File: src/rtl/hazard_stall_unit.sv
// Stall/flush controller for the 5-stage pipeline: resolves load-use, branch-in-ID and
// data-memory wait hazards, and keeps saturating stall/flush statistics plus a stall watchdog.
module hazard_stall_unit #(
  parameter int unsigned CNT_W     = 16,
  parameter int unsigned MAX_STALL = 8
) (
  input  logic             clk,
  input  logic             rst,
  input  logic [4:0]       IFID_src1,
  input  logic [4:0]       IFID_src2,
  input  logic             ID_usesSrc2,
  input  logic             ID_branch,
  input  logic             ID_branchTaken,
  input  logic             IDEX_MemRead,
  input  logic             IDEX_RegWrite,
  input  logic [4:0]       IDEX_dest,
  input  logic             EXMEM_MemRead,
  input  logic [4:0]       EXMEM_dest,
  input  logic             dmem_req,
  input  logic             dmem_ready,
  output logic             PCWrite,
  output logic             IFIDWrite,
  output logic             IDEXWrite,
  output logic             EXMEM_hold,
  output logic             IFID_flush,
  output logic             IDEX_flush,
  output logic [1:0]       state,
  output logic [CNT_W-1:0] stall_cnt,
  output logic [CNT_W-1:0] flush_cnt,
  output logic             stall_err
);

  localparam int unsigned RUN_W = 8;

  typedef enum logic [1:0] {
    ST_RUN      = 2'd0,
    ST_HAZ      = 2'd1,
    ST_MEM_WAIT = 2'd2
  } state_t;

  state_t           state_q;
  state_t           cls;
  logic             match_ex;
  logic             match_mem;
  logic             mem_wait;
  logic             load_use;
  logic             br_ex;
  logic             br_mem;
  logic             haz;
  logic [RUN_W-1:0] run;

  // Dependency of the ID instruction on the EX / MEM destinations; r0 never matches
  always_comb begin
    match_ex  = (IDEX_dest != 5'd0) &&
                ((IDEX_dest == IFID_src1) || (ID_usesSrc2 && (IDEX_dest == IFID_src2)));
    match_mem = (EXMEM_dest != 5'd0) &&
                ((EXMEM_dest == IFID_src1) || (ID_usesSrc2 && (EXMEM_dest == IFID_src2)));
    mem_wait  = dmem_req && !dmem_ready;
    load_use  = IDEX_MemRead && match_ex;
    br_ex     = ID_branch && IDEX_RegWrite && match_ex;
    br_mem    = ID_branch && EXMEM_MemRead && match_mem;
    haz       = load_use || br_ex || br_mem;
  end

  // Cycle classification and combinational pipeline controls
  always_comb begin
    cls        = ST_RUN;
    PCWrite    = 1'b1;
    IFIDWrite  = 1'b1;
    IDEXWrite  = 1'b1;
    EXMEM_hold = 1'b0;
    IFID_flush = 1'b0;
    IDEX_flush = 1'b0;
    if (rst) begin
      cls = ST_RUN;
    end else if (mem_wait) begin
      cls        = ST_MEM_WAIT;
      PCWrite    = 1'b0;
      IFIDWrite  = 1'b0;
      IDEXWrite  = 1'b0;
      EXMEM_hold = 1'b1;
    end else if (haz) begin
      cls        = ST_HAZ;
      PCWrite    = 1'b0;
      IFIDWrite  = 1'b0;
      IDEX_flush = 1'b1;
    end else begin
      IFID_flush = ID_branch && ID_branchTaken;
    end
  end

  // Status, statistics and watchdog
  always_ff @(posedge clk) begin
    if (rst) begin
      state_q   <= ST_RUN;
      stall_cnt <= '0;
      flush_cnt <= '0;
      run       <= '0;
      stall_err <= 1'b0;
    end else begin
      state_q <= cls;
      if (cls != ST_RUN) begin
        if (stall_cnt != {CNT_W{1'b1}}) stall_cnt <= stall_cnt + CNT_W'(1);
        if (run == RUN_W'(MAX_STALL - 1)) stall_err <= 1'b1;
        if (run != {RUN_W{1'b1}}) run <= run + RUN_W'(1);
      end else begin
        run <= '0;
      end
      if (IFID_flush && (flush_cnt != {CNT_W{1'b1}})) flush_cnt <= flush_cnt + CNT_W'(1);
    end
  end

  assign state = state_q;

endmodule

File: config.mk
export PLATFORM = ihp-sg13g2
export DESIGN_NAME = hazard_stall_unit
export DESIGN_NICKNAME = d
export VERILOG_FILES = /design/src/rtl/hazard_stall_unit.sv
export SDC_FILE = /design/constraint.sdc
export NUM_CORES = 1
export LEC_CHECK = 0
export ABC_CLOCK_PERIOD_IN_PS = 4400
export BUFFER_PORTS_ARGS = -buffer_cell sg13g2_buf_2
export CORE_ASPECT_RATIO = 1.1
export CORE_MARGIN = 20
export CORE_UTILIZATION = 45
export DETAILED_ROUTE_END_ITERATION = 12
export PLACE_DENSITY = 0.8
export SLEW_MARGIN = 20
export SYNTH_ARGS = -nofsm -noshare
export SYNTH_HDL_FRONTEND = slang
export SYNTH_SLANG_ARGS = --single-unit
File: constraint.sdc
create_clock -name clk -period 4.4 [get_ports clk]
set_input_delay 0.88 -clock clk [delete_from_list [all_inputs] [get_ports clk]]
set_output_delay 0.88 -clock clk [all_outputs]
set_load 0.005 [all_outputs]
==> impl_results.md, run 1 <==
- Hold_sp: stall_err$_SDFFE_PP0P_
- ANT cells: 0
- First-pass GRT wire length: ~14000 µm
- Vias in the first global route: 2312
- Final HPWL DP: between 7000 and 8000 µm
- Design Area, Final: 0.005750 mm²
- Final Max Slew Viols: 0
- Site row count: 27
- Final core utilization: 57.82%
- Mapped Cells: 299
- Wire per inst: 21.42 µm
- Cell taking the most area after synthesis: dfrbpq_1
- CP Data Arrival Time: just under 2000 ps
- Kind of critical path: primary input to output port
- Clk sinks: 43
- Ys flop type: dfrbpq_1
- Startpoint types: primary input
- Final setup violating endpoints: 0
- H-Tree Depth: 3
- R2R Setup Slk: 2620 ps
- FF+latch count, synth: 43
- Worst path max stage delay: between 200 and 250 ps
- Shortest period the worst path allows: 2814 ps
- Worst hold margin: between 200 and 300 ps
- GR Overflow Total: 0
- Power density cells: around 130 mW/mm²
- Drt pass-1 iters: 4
- Clk slew on worst S/H paths: 40 ps
- P&R area growth vs syn: 21.28%
- CTS tree: built
- Mean post-synth cell area: between 15 and 20 µm²
- Fillers: between 500 and 600
- Starting DRT DRC Count: around 120
- Grt Metal4 use: 0%
- Final period utilization: a little under two thirds
- Most Used Layer, Global Route: Metal2
- Setup WS pre-CTS: 1598 ps
- Setup Buffers After CTS: 0
- Synth Cell Area: approximately 0.0047 mm²
- Grt Metal2 use: 17.34%
- Final nets: 450
- Reg2reg end: flush_cnt[4]$_SDFFE_PP0P_
- Num CTS Buffers: 9
- CTS Buffer Depth: 2
- Critical path's slowest cell: nor4_1
- Rel. slew slack: 88.95%
- WHS Path Cells: 2
- Commonest non-fill, non-tap cells in the layout: 70 x buf_2, 43 x dfrbpq_1, 43 x tiehi, 36 x nor2_1, 31 x inv_1
- Placer Congestion: around 0.53
- Chip Height: between 100 and 150 µm
- I/O pin total: 71
- Outcome: finished, final reports clean
- Synth cell types: 34
- Core area: a little under 0.01 mm²
- Share of cells above drive strength 1: between 20% and 30%
- Synth area leaders: dfrbpq_1 44%, mux2_1 6.5%, xor2_1 6.1%, nor2_1 5.5%, a21oi_1 4.0%
- Largest net degree at the start of global routing: 9
- DRC: 0
- R2R cell count: 8
- F_max: 0.3554 GHz
- PortBufs: 70
- Maximum vdd ir drop: between 0.001 and 0.0015 V
- Grt Metal3 use: 8.730%
- Tap cells: 0
- Metal2 WL: about 5300 µm
- Clock root buffer master: buf_4
- RSZ-0062 raised after global routing: no
- DR WL Metal4: between 150 and 200 µm
- Sequential share of the synthesized area: roughly 44%
- Placed Area: around 0.0056 mm²
- Setup TNS: 0 ps
- Max-Cap Viols: 0
- Commonest non-fill, non-tap cell in the layout: buf_2
- Synth warn: 1
- Slew @ Worst Pin: approximately 280 ps
- Hold Path Class: flip-flop to flip-flop
- CP Cell Sequence: buf_2 -> xor2_1 -> nor4_1 -> a22oi_1 -> nand2b_1 -> nand3_1 -> nand2_1 -> buf_2
- Worst path required time: around 3500 ps
- Max-fanout violation count: 0
- Worst-path maximum fanout: 5
- Global-route total usage across every layer: 6.228%
- CP dominant cell by count: buf_2
- Post-CTS sizing: 0
- Final worst slack: roughly 1600 ps
- LEAKAGE: roughly 290 nW
- Clock Skew: approximately 3.2 ps
- Initial antenna violation count: 0
- DR vias: roughly 2300
- Top cell type's share of synthesized area: 44.43%
- Die W: 137.9 µm
- Die area: between 0.02 and 0.025 mm²
- Final hold viol count: 0
- Hold_buf cts: 0
- Clock latency on the worst-skew pair: between 200 and 250 ps
- Post-route antenna net violation count: 0
- Launch point of the worst reg-to-reg path: flush_cnt[0]$_SDFFE_PP0P_
- Metal3 wire len: ~3600 µm
- Starting Density: a little under half
- Total wire length: 9061 µm
- Vias per inst: ~5.4
- Worst hold endpoint: stall_err$_SDFFE_PP0P_
- CP endpoint kind: output port
## synth_stat cells (all sizes together) (8+ instances only)
| cell | n |
|---|---|
| mux2 | 17 |
| nor2b | 10 |
| nor4 | 10 |
| inv | 26 |
| and2 | 8 |
| or3 | 10 |
| xor2 | 20 |
| nor3 | 17 |
| a21oi | 21 |
| buf | 15 |
| o21ai | 10 |
| nor2 | 38 |
| nand3 | 15 |
| dfrbpq | 43 |
| nand2 | 9 |
## sequential cells by signal, summed over array words and instances (netlist names)
signal     cells
flush_cnt     16
run            8
stall_cnt     16
stall_err      1
state          2
## kinds of logic after synthesis
| kind of cell | count (synthesis) | share of synthesized area, % |
|---|---|---|
| xor+xnor | 23 | 7.042 |
| simple gates | 138 | 27.71 |
| flops | 43 | 44.43 |
| compound gates | 36 | 7.308 |
| buf+inv | 41 | 6.850 |
| mux | 17 | 6.506 |
| other cells | 1 | 0.1531 |
## cell type report
class	instances	area [µm²]	area share [%]
clock inverter	5	27.22	0.4733
timing repair buffer	83	729.4	12.69
clock buffer	9	130.6	2.272
sequential	43	2107	36.64
tie	43	312.1	5.428
multi-input combinational	214	2302	40.04
inverter	26	141.5	2.461
## through the flow
stage	cells	power (mW)
CTS	423	0.7613
global route	423	0.7819
floorplan	341	0.5725
detailed placement	409	0.5931
global placement	409	0.5915
finish	423	0.7552
## power breakdown
group / switching, mW / total, mW / internal, mW
combinational: 0.0308 / 0.0536 / 0.0228
clock: 0.0897 / 0.168 / 0.0785
sequential: 0.00209 / 0.533 / 0.531
## critical path, delay by kind of cell
family / cells / cell delay [ps]
compound gates: 1 / 120
xor+xnor: 1 / 110
buf+inv: 2 / 180
simple gates: 4 / 630
## how the worst max path moves through the flow
stage / from / endpoint / slack [ps] / cells after the start
global placement: IDEX_dest[1] / IFIDWrite / 1670 / 8
finish: IFID_src2[0] / IFIDWrite / 1590 / 8
floorplan: IFID_src2[0] / PCWrite / 1700 / 8
CTS: IFID_src2[0] / IFIDWrite / 1590 / 8
detailed placement: IFID_src2[0] / IFIDWrite / 1600 / 8
global route: IFID_src2[0] / IFIDWrite / 1490 / 8
## layer usage
| layer | part of all wire (%) | up-vias |
|---|---|---|
| Metal5 | 0 | - |
| Metal4 | 1.9 | 0 |
| Metal3 | 39 | 36 |
| Metal2 | 59 | 975 |
| Metal1 | - | 1263 |
Note: power is estimated with default switching activity, not from simulation.
==> inputs of run 2 (changes only) <==
- ABC_CLOCK_PERIOD_IN_PS: 4400 -> 2600
- clock period: 4.4 -> 2.6 ns (I/O delays scaled with it)
==> impl_results.md, run 2 (synthesis gave the netlist of run 1 again) <==
- LEAKAGE: 287.5 nW (-0.24%)
- Slew @ Worst Pin: 305.7 ps (+28.63 ps)
- Commonest non-fill, non-tap cell in the layout: buf_2
- Wire per inst: 22.13 µm (+3.3%)
- DRC: 0 (unchanged)
- Starting DRT DRC Count: 152 (+24%)
- Max-fanout violation count: 0 (unchanged)
- Final HPWL DP: 7582 µm (+1.1%)
- Global-route total usage across every layer: 6.461% (+0.23 points)
- Num CTS Buffers: 9 (unchanged)
- Hold Path Class: flip-flop to flip-flop
- Max-Cap Viols: 0 (unchanged)
- Final hold viol count: 0 (unchanged)
- I/O pin total: 71 (unchanged)
- CP Data Arrival Time: 1570 ps (-360 ps)
- Share of cells above drive strength 1: 20.99% (-0.050 points)
- Stages on the worst setup path: 8 (unchanged)
- CP Cell Sequence: buf_2 -> xor2_1 -> nor4_1 -> a22oi_1 -> nand2b_1 -> nand3_1 -> nand2_1 -> buf_2
- Clk sinks: 43 (unchanged)
- Drt pass-1 iters: 4 (unchanged)
- Outcome: finished, final reports clean
- Post-route antenna net violation count: 0 (unchanged)
- Family with the most delay on the worst path: simple AND/OR/NAND/NOR gates
- Worst-path maximum fanout: 5 (unchanged)
- Die W: 137.9 µm (unchanged)
- First-pass GRT wire length: 14690 µm (+3.6%)
- Die area: 0.02036 mm² (unchanged)
- WHS Path Cells: 2 (unchanged)
- R2R cell count: 9 (+1)
- Final nets: 451 (+0.22%)
- Clk slew on worst S/H paths: 40 ps (about the same)
- Setup TNS: 0 ps (unchanged)
- Final Max Slew Viols: 0 (unchanged)
- Core area: 0.009945 mm² (unchanged)
- Tap cells: 0 (unchanged)
- Power density cells: 222.5 mW/mm² (+69%)
- F_max: roughly 0.48 GHz
- Clock root buffer master: buf_4
- Vias in the first global route: 2345 (+1.4%)
- CP dominant cell by count: buf_2
- Worst path required time: 2080 ps (-1440 ps)
- RSZ-0062 raised after global routing: no
- Largest net degree at the start of global routing: 9 (unchanged)
- Starting Density: 47.67% (unchanged)
- Vias per inst: 5.380 (about the same)
- Placed Area: 0.005599 mm² (+0.13%)
- Setup Buffers After CTS: 0 (unchanged)
- Hold_buf cts: 0 (unchanged)
- Maximum vdd ir drop: 0.001735 V (+66%)
- ANT cells: 0 (unchanged)
- Clock Skew: 3.914 ps (+0.6949 ps)
- Final setup violating endpoints: 0 (unchanged)
- Design Area, Final: 0.005757 mm² (+0.13%)
- CP endpoint kind: output port
- Shortest period the worst path allows: 2095 ps
- Total wire length: 9383 µm (+3.6%)
- Crit path buffers/inverters: 2 (unchanged)
- Site row count: 27 (unchanged)
- Chip Height: 147.7 µm (unchanged)
- CTS tree: built
- Placer Congestion: 0.5312 (-0.26%)
- Worst path max stage delay: 230 ps (+20 ps)
- Commonest non-fill, non-tap cells in the layout: 70 x buf_2, 43 x dfrbpq_1, 43 x tiehi, 36 x nor2_1, 31 x inv_1
- Largest registers: flush_cnt (16), stall_cnt (16), run (8)
- H-Tree Depth: 3 (unchanged)
- PortBufs: 70 (unchanged)
- P&R area growth vs syn: 21.43%
- Rel. slew slack: 87.81% (-1.1 points)
- DR vias: 2281 (+0.31%)
- Clock latency on the worst-skew pair: 230 ps (about the same)
- Final period utilization: 80.58%
- CTS Buffer Depth: 2 (unchanged)
- Critical path's slowest cell: nor4_1
- GR Overflow Total: 0 (unchanged)
- Post-CTS sizing: 0 (unchanged)
- Kind of critical path: primary input to output port
- Initial antenna violation count: 0 (unchanged)
- Startpoint types: primary input
run 2: worst reg2reg max path: cells and delay by family, from the launching register on:
kind,cells,stage delay (ps)
buffers and inverters,2,370
flip-flops,1,230
AO/OA/AOI/OAI,1,60
AND/OR/NAND/NOR,6,1250
run 2: cell type report:
class	instances	area (µm²)
inverter	26	141.5
clock inverter	5	27.22
tie	43	312.1
timing repair buffer	84	736.6
fill	549	4188
clock buffer	9	130.6
sequential	43	2107
multi-input combinational	214	2302
run 2: report_power, final:
part,switching (mW),total [mW],internal [mW]
Clock,0.155,0.288,0.133
Sequential,0.00334,0.902,0.899
Combinational,0.0526,0.0914,0.0387
Total,0.210,1.28,1.07
run 2: per-stage QoR:
step / total power [mW] / utilization [%] / hold slack (ps) / std cells / worst slack, ps
floorplan: 0.9689 / - / 269.3 / 341 / 619.4
global placement: 1.001 / 56.30 / 281.9 / 410 / 587.8
detailed placement: 1.004 / 56.30 / 279.3 / 410 / 472.1
CTS: 1.292 / 57.89 / 292.5 / 424 / 469.3
global route: 1.328 / 57.89 / 313.7 / 424 / 357.6
finish: 1.281 / 57.89 / 292.2 / 424 / 505.0
run 2: path summary, 6_finish.rpt:
path	start	endpoint	slack, ps
setup / recovery	IDEX_dest[1]	PCWrite	510
hold / removal	stall_err$_SDFFE_PP0P_	stall_err$_SDFFE_PP0P_	290
setup reg to reg	flush_cnt[1]$_SDFFE_PP0P_	flush_cnt[12]$_SDFFE_PP0P_	580
hold reg to reg	stall_err$_SDFFE_PP0P_	stall_err$_SDFFE_PP0P_	290
run 2: layer usage:
metal | track usage [%] | wire length (µm) | vias to the layer above
Metal1 | - | - | 1255
Metal2 | 18.52 | 5533 | 983
Metal3 | 8.661 | 3598 | 43
Metal4 | 0 | 251 | 0
Metal5 | 0 | 0 | -
==> inputs of run 3 (changes only) <==
- ABC_CLOCK_PERIOD_IN_PS: 2600 -> 1850
- PLACE_DENSITY: 0.8 -> 0.83
- clock period: 2.6 -> 1.85 ns (I/O delays scaled with it)
==> impl_results.md, run 3 (synthesis gave the netlist of run 1 again) <==
- GR Overflow Total: 0 (unchanged)
- Shortest period the worst path allows: roughly 1700 ps
- Core area: 0.009945 mm² (unchanged)
- Hold_buf cts: 0 (unchanged)
- Starting DRT DRC Count: 131 (-14%)
- H-Tree Depth: 3 (unchanged)
- Hold Path Class: flip-flop to flip-flop
- Final nets: 455 (+0.89%)
- Fillers: 549 (unchanged)
- Clock root buffer master: buf_4
- CTS Buffer Depth: 2 (unchanged)
- R2R cell count: 7 (-2)
- ANT cells: 0 (unchanged)
- Clock latency on the worst-skew pair: 230 ps (about the same)
- Final HPWL DP: 7425 µm (-2.1%)
- Reg2reg end: stall_cnt[2]$_SDFFE_PP0P_
- Final period utilization: 90.25%
- R2R Setup Slk: 310 ps (-270 ps)
- CTS tree: built
- Kind of critical path: primary input to output port
- Reg area: 0.002107 mm² (unchanged)
- CP dominant cell by count: buf_2
- Num CTS Buffers: 9 (unchanged)
- WHS Path Cells: 2 (unchanged)
- Placed Area: 0.005628 mm² (+0.52%)
- PortBufs: 70 (unchanged)
- Startpoint types: primary input
- Post-CTS sizing: 0 (unchanged)
- LEAKAGE: 282.0 nW (-1.9%)
- Clk sinks: 43 (unchanged)
- Fin cells: 428 (+0.94%)
- Tap cells: 0 (unchanged)
- Chip Height: 147.7 µm (unchanged)
- F_max: roughly 0.6 GHz
- RSZ-0062 raised after global routing: no
- Worst path required time: 1480 ps (-600 ps)
- Post-route antenna net violation count: 0 (unchanged)
- Max-Cap Viols: 0 (unchanged)
- Commonest non-fill, non-tap cell in the layout: buf_2
- Global-route total usage across every layer: 6.327% (-0.13 points)
- Setup TNS: 0 ps (unchanged)
- CP Cell Sequence: buf_2 -> xor2_1 -> nor4_1 -> a22oi_1 -> nand2b_1 -> nand3_1 -> nand2_1 -> buf_2
- Area occupied by multi-input gates: 0.002302 mm² (unchanged)
- Power density cells: 309.4 mW/mm² (+39%)
- Critical path's slowest cell: nor4_1
- Starting Density: 47.67% (unchanged)
- Clk slew on worst S/H paths: 40 ps (about the same)
- Vias in the first global route: 2384 (+1.7%)
- Setup Buffers After CTS: 0 (unchanged)
- Site row count: 27 (unchanged)
- I/O pin total: 71 (unchanged)
- Worst-path maximum fanout: 5 (unchanged)
- Largest registers: flush_cnt (16), stall_cnt (16), run (8)
- Worst hold endpoint: stall_err$_SDFFE_PP0P_
- Die W: 137.9 µm (unchanged)
- Cell total after placement: 414 (+0.98%)
- Outcome: finished, final reports clean
- Final hold viol count: 0 (unchanged)
- Maximum vdd ir drop: 0.002159 V (+24%)
- Largest net degree at the start of global routing: 9 (unchanged)
- Drt pass-1 iters: 4 (unchanged)
- Commonest non-fill, non-tap cells in the layout: 70 x buf_2, 43 x dfrbpq_1, 43 x tiehi, 36 x nor2_1, 31 x inv_1
- CP endpoint kind: output port
- Initial antenna violation count: 0 (unchanged)
- Slew @ Worst Pin: 205.4 ps (-100.3 ps)
- DR vias: 2318 (+1.6%)
- Crit path buffers/inverters: 2 (unchanged)
- CP Data Arrival Time: 1300 ps (-270 ps)
- Max-fanout violation count: 0 (unchanged)
- First-pass GRT wire length: 14390 µm (-2.1%)
- Clock Skew: 3.195 ps (-0.7183 ps)
- Family with the most delay on the worst path: simple AND/OR/NAND/NOR gates
- Vias per inst: 5.416 (+0.67%)
- Final Max Slew Viols: 0 (unchanged)
- Rel. slew slack: 91.81% (+4.0 points)
- P&R area growth vs syn: 22.04%
- Total wire length: 9016 µm (-3.9%)
- Hold_sp: stall_err$_SDFFE_PP0P_
- Design Area, Final: 0.005786 mm² (+0.50%)
- Placer Congestion: 0.5964 (+12%)
- DRC: 0 (unchanged)
- Wire per inst: 21.07 µm (-4.8%)
- Launch point of the worst reg-to-reg path: stall_cnt[0]$_SDFFE_PP0P_
- Worst path max stage delay: 180 ps (-50 ps)
- Share of cells above drive strength 1: 20.79% (-0.20 points)
- Final setup violating endpoints: 0 (unchanged)
- Stages on the worst setup path: 8 (unchanged)
- Die area: 0.02036 mm² (unchanged)
-- run 3: how the worst max path moves through the flow --
stage	from	to	slack [ps]
global placement	IDEX_dest[0]	stall_cnt[13]$_SDFFE_PP0P_	160
floorplan	IFID_src2[0]	PCWrite	170
detailed placement	IDEX_dest[0]	stall_cnt[10]$_SDFFE_PP0P_	120
CTS	EXMEM_dest[0]	PCWrite	170
finish	IDEX_dest[0]	PCWrite	180
global route	EXMEM_dest[0]	IFIDWrite	80
-- run 3: tightest hold or removal path, delay by kind of cell, from the launching register on --
kind / cells / cell delay (ps)
and+or+nand+nor: 1 / 30
AOI/OAI and AO/OA: 1 / 50
DFF: 1 / 180
-- run 3: area by class of cell --
| class | count | area share, % |
|---|---|---|
| Multi-Input combinational cell | 214 | 39.79 |
| Sequential cell | 43 | 36.41 |
| Timing Repair Buffer | 88 | 13.23 |
| Clock buffer | 9 | 2.258 |
| Tie cell | 43 | 5.394 |
| Clock inverter | 5 | 0.4704 |
| Inverter | 26 | 2.446 |
-- run 3: through the flow --
stage	setup WS (ps)	hold WS, ps	power [mW]	util [%]
2_1_floorplan	169.4	269.3	1.362	-
3_3_place_gp	156.8	276.6	1.406	56.60
3_5_place_dp	115.5	292.2	1.410	56.60
4_1_cts	169.9	305.5	1.808	58.18
5_1_grt	84.81	327.2	1.860	58.18
6_report	180.5	302.6	1.790	58.18
-- run 3: layer usage --
layer | global-route usage (%) | wire [µm]
Metal5 | 0 | 0
Metal4 | 0 | 140
Metal3 | 10.15 | 4119
Metal2 | 15.88 | 4755
-- run 3: where the power goes --
| part | switching, mW | internal (mW) | total, mW |
|---|---|---|---|
| clock network | 0.209 | 0.187 | 0.396 |
| logic | 0.0712 | 0.0548 | 0.126 |
| registers | 0.00490 | 1.26 | 1.27 |
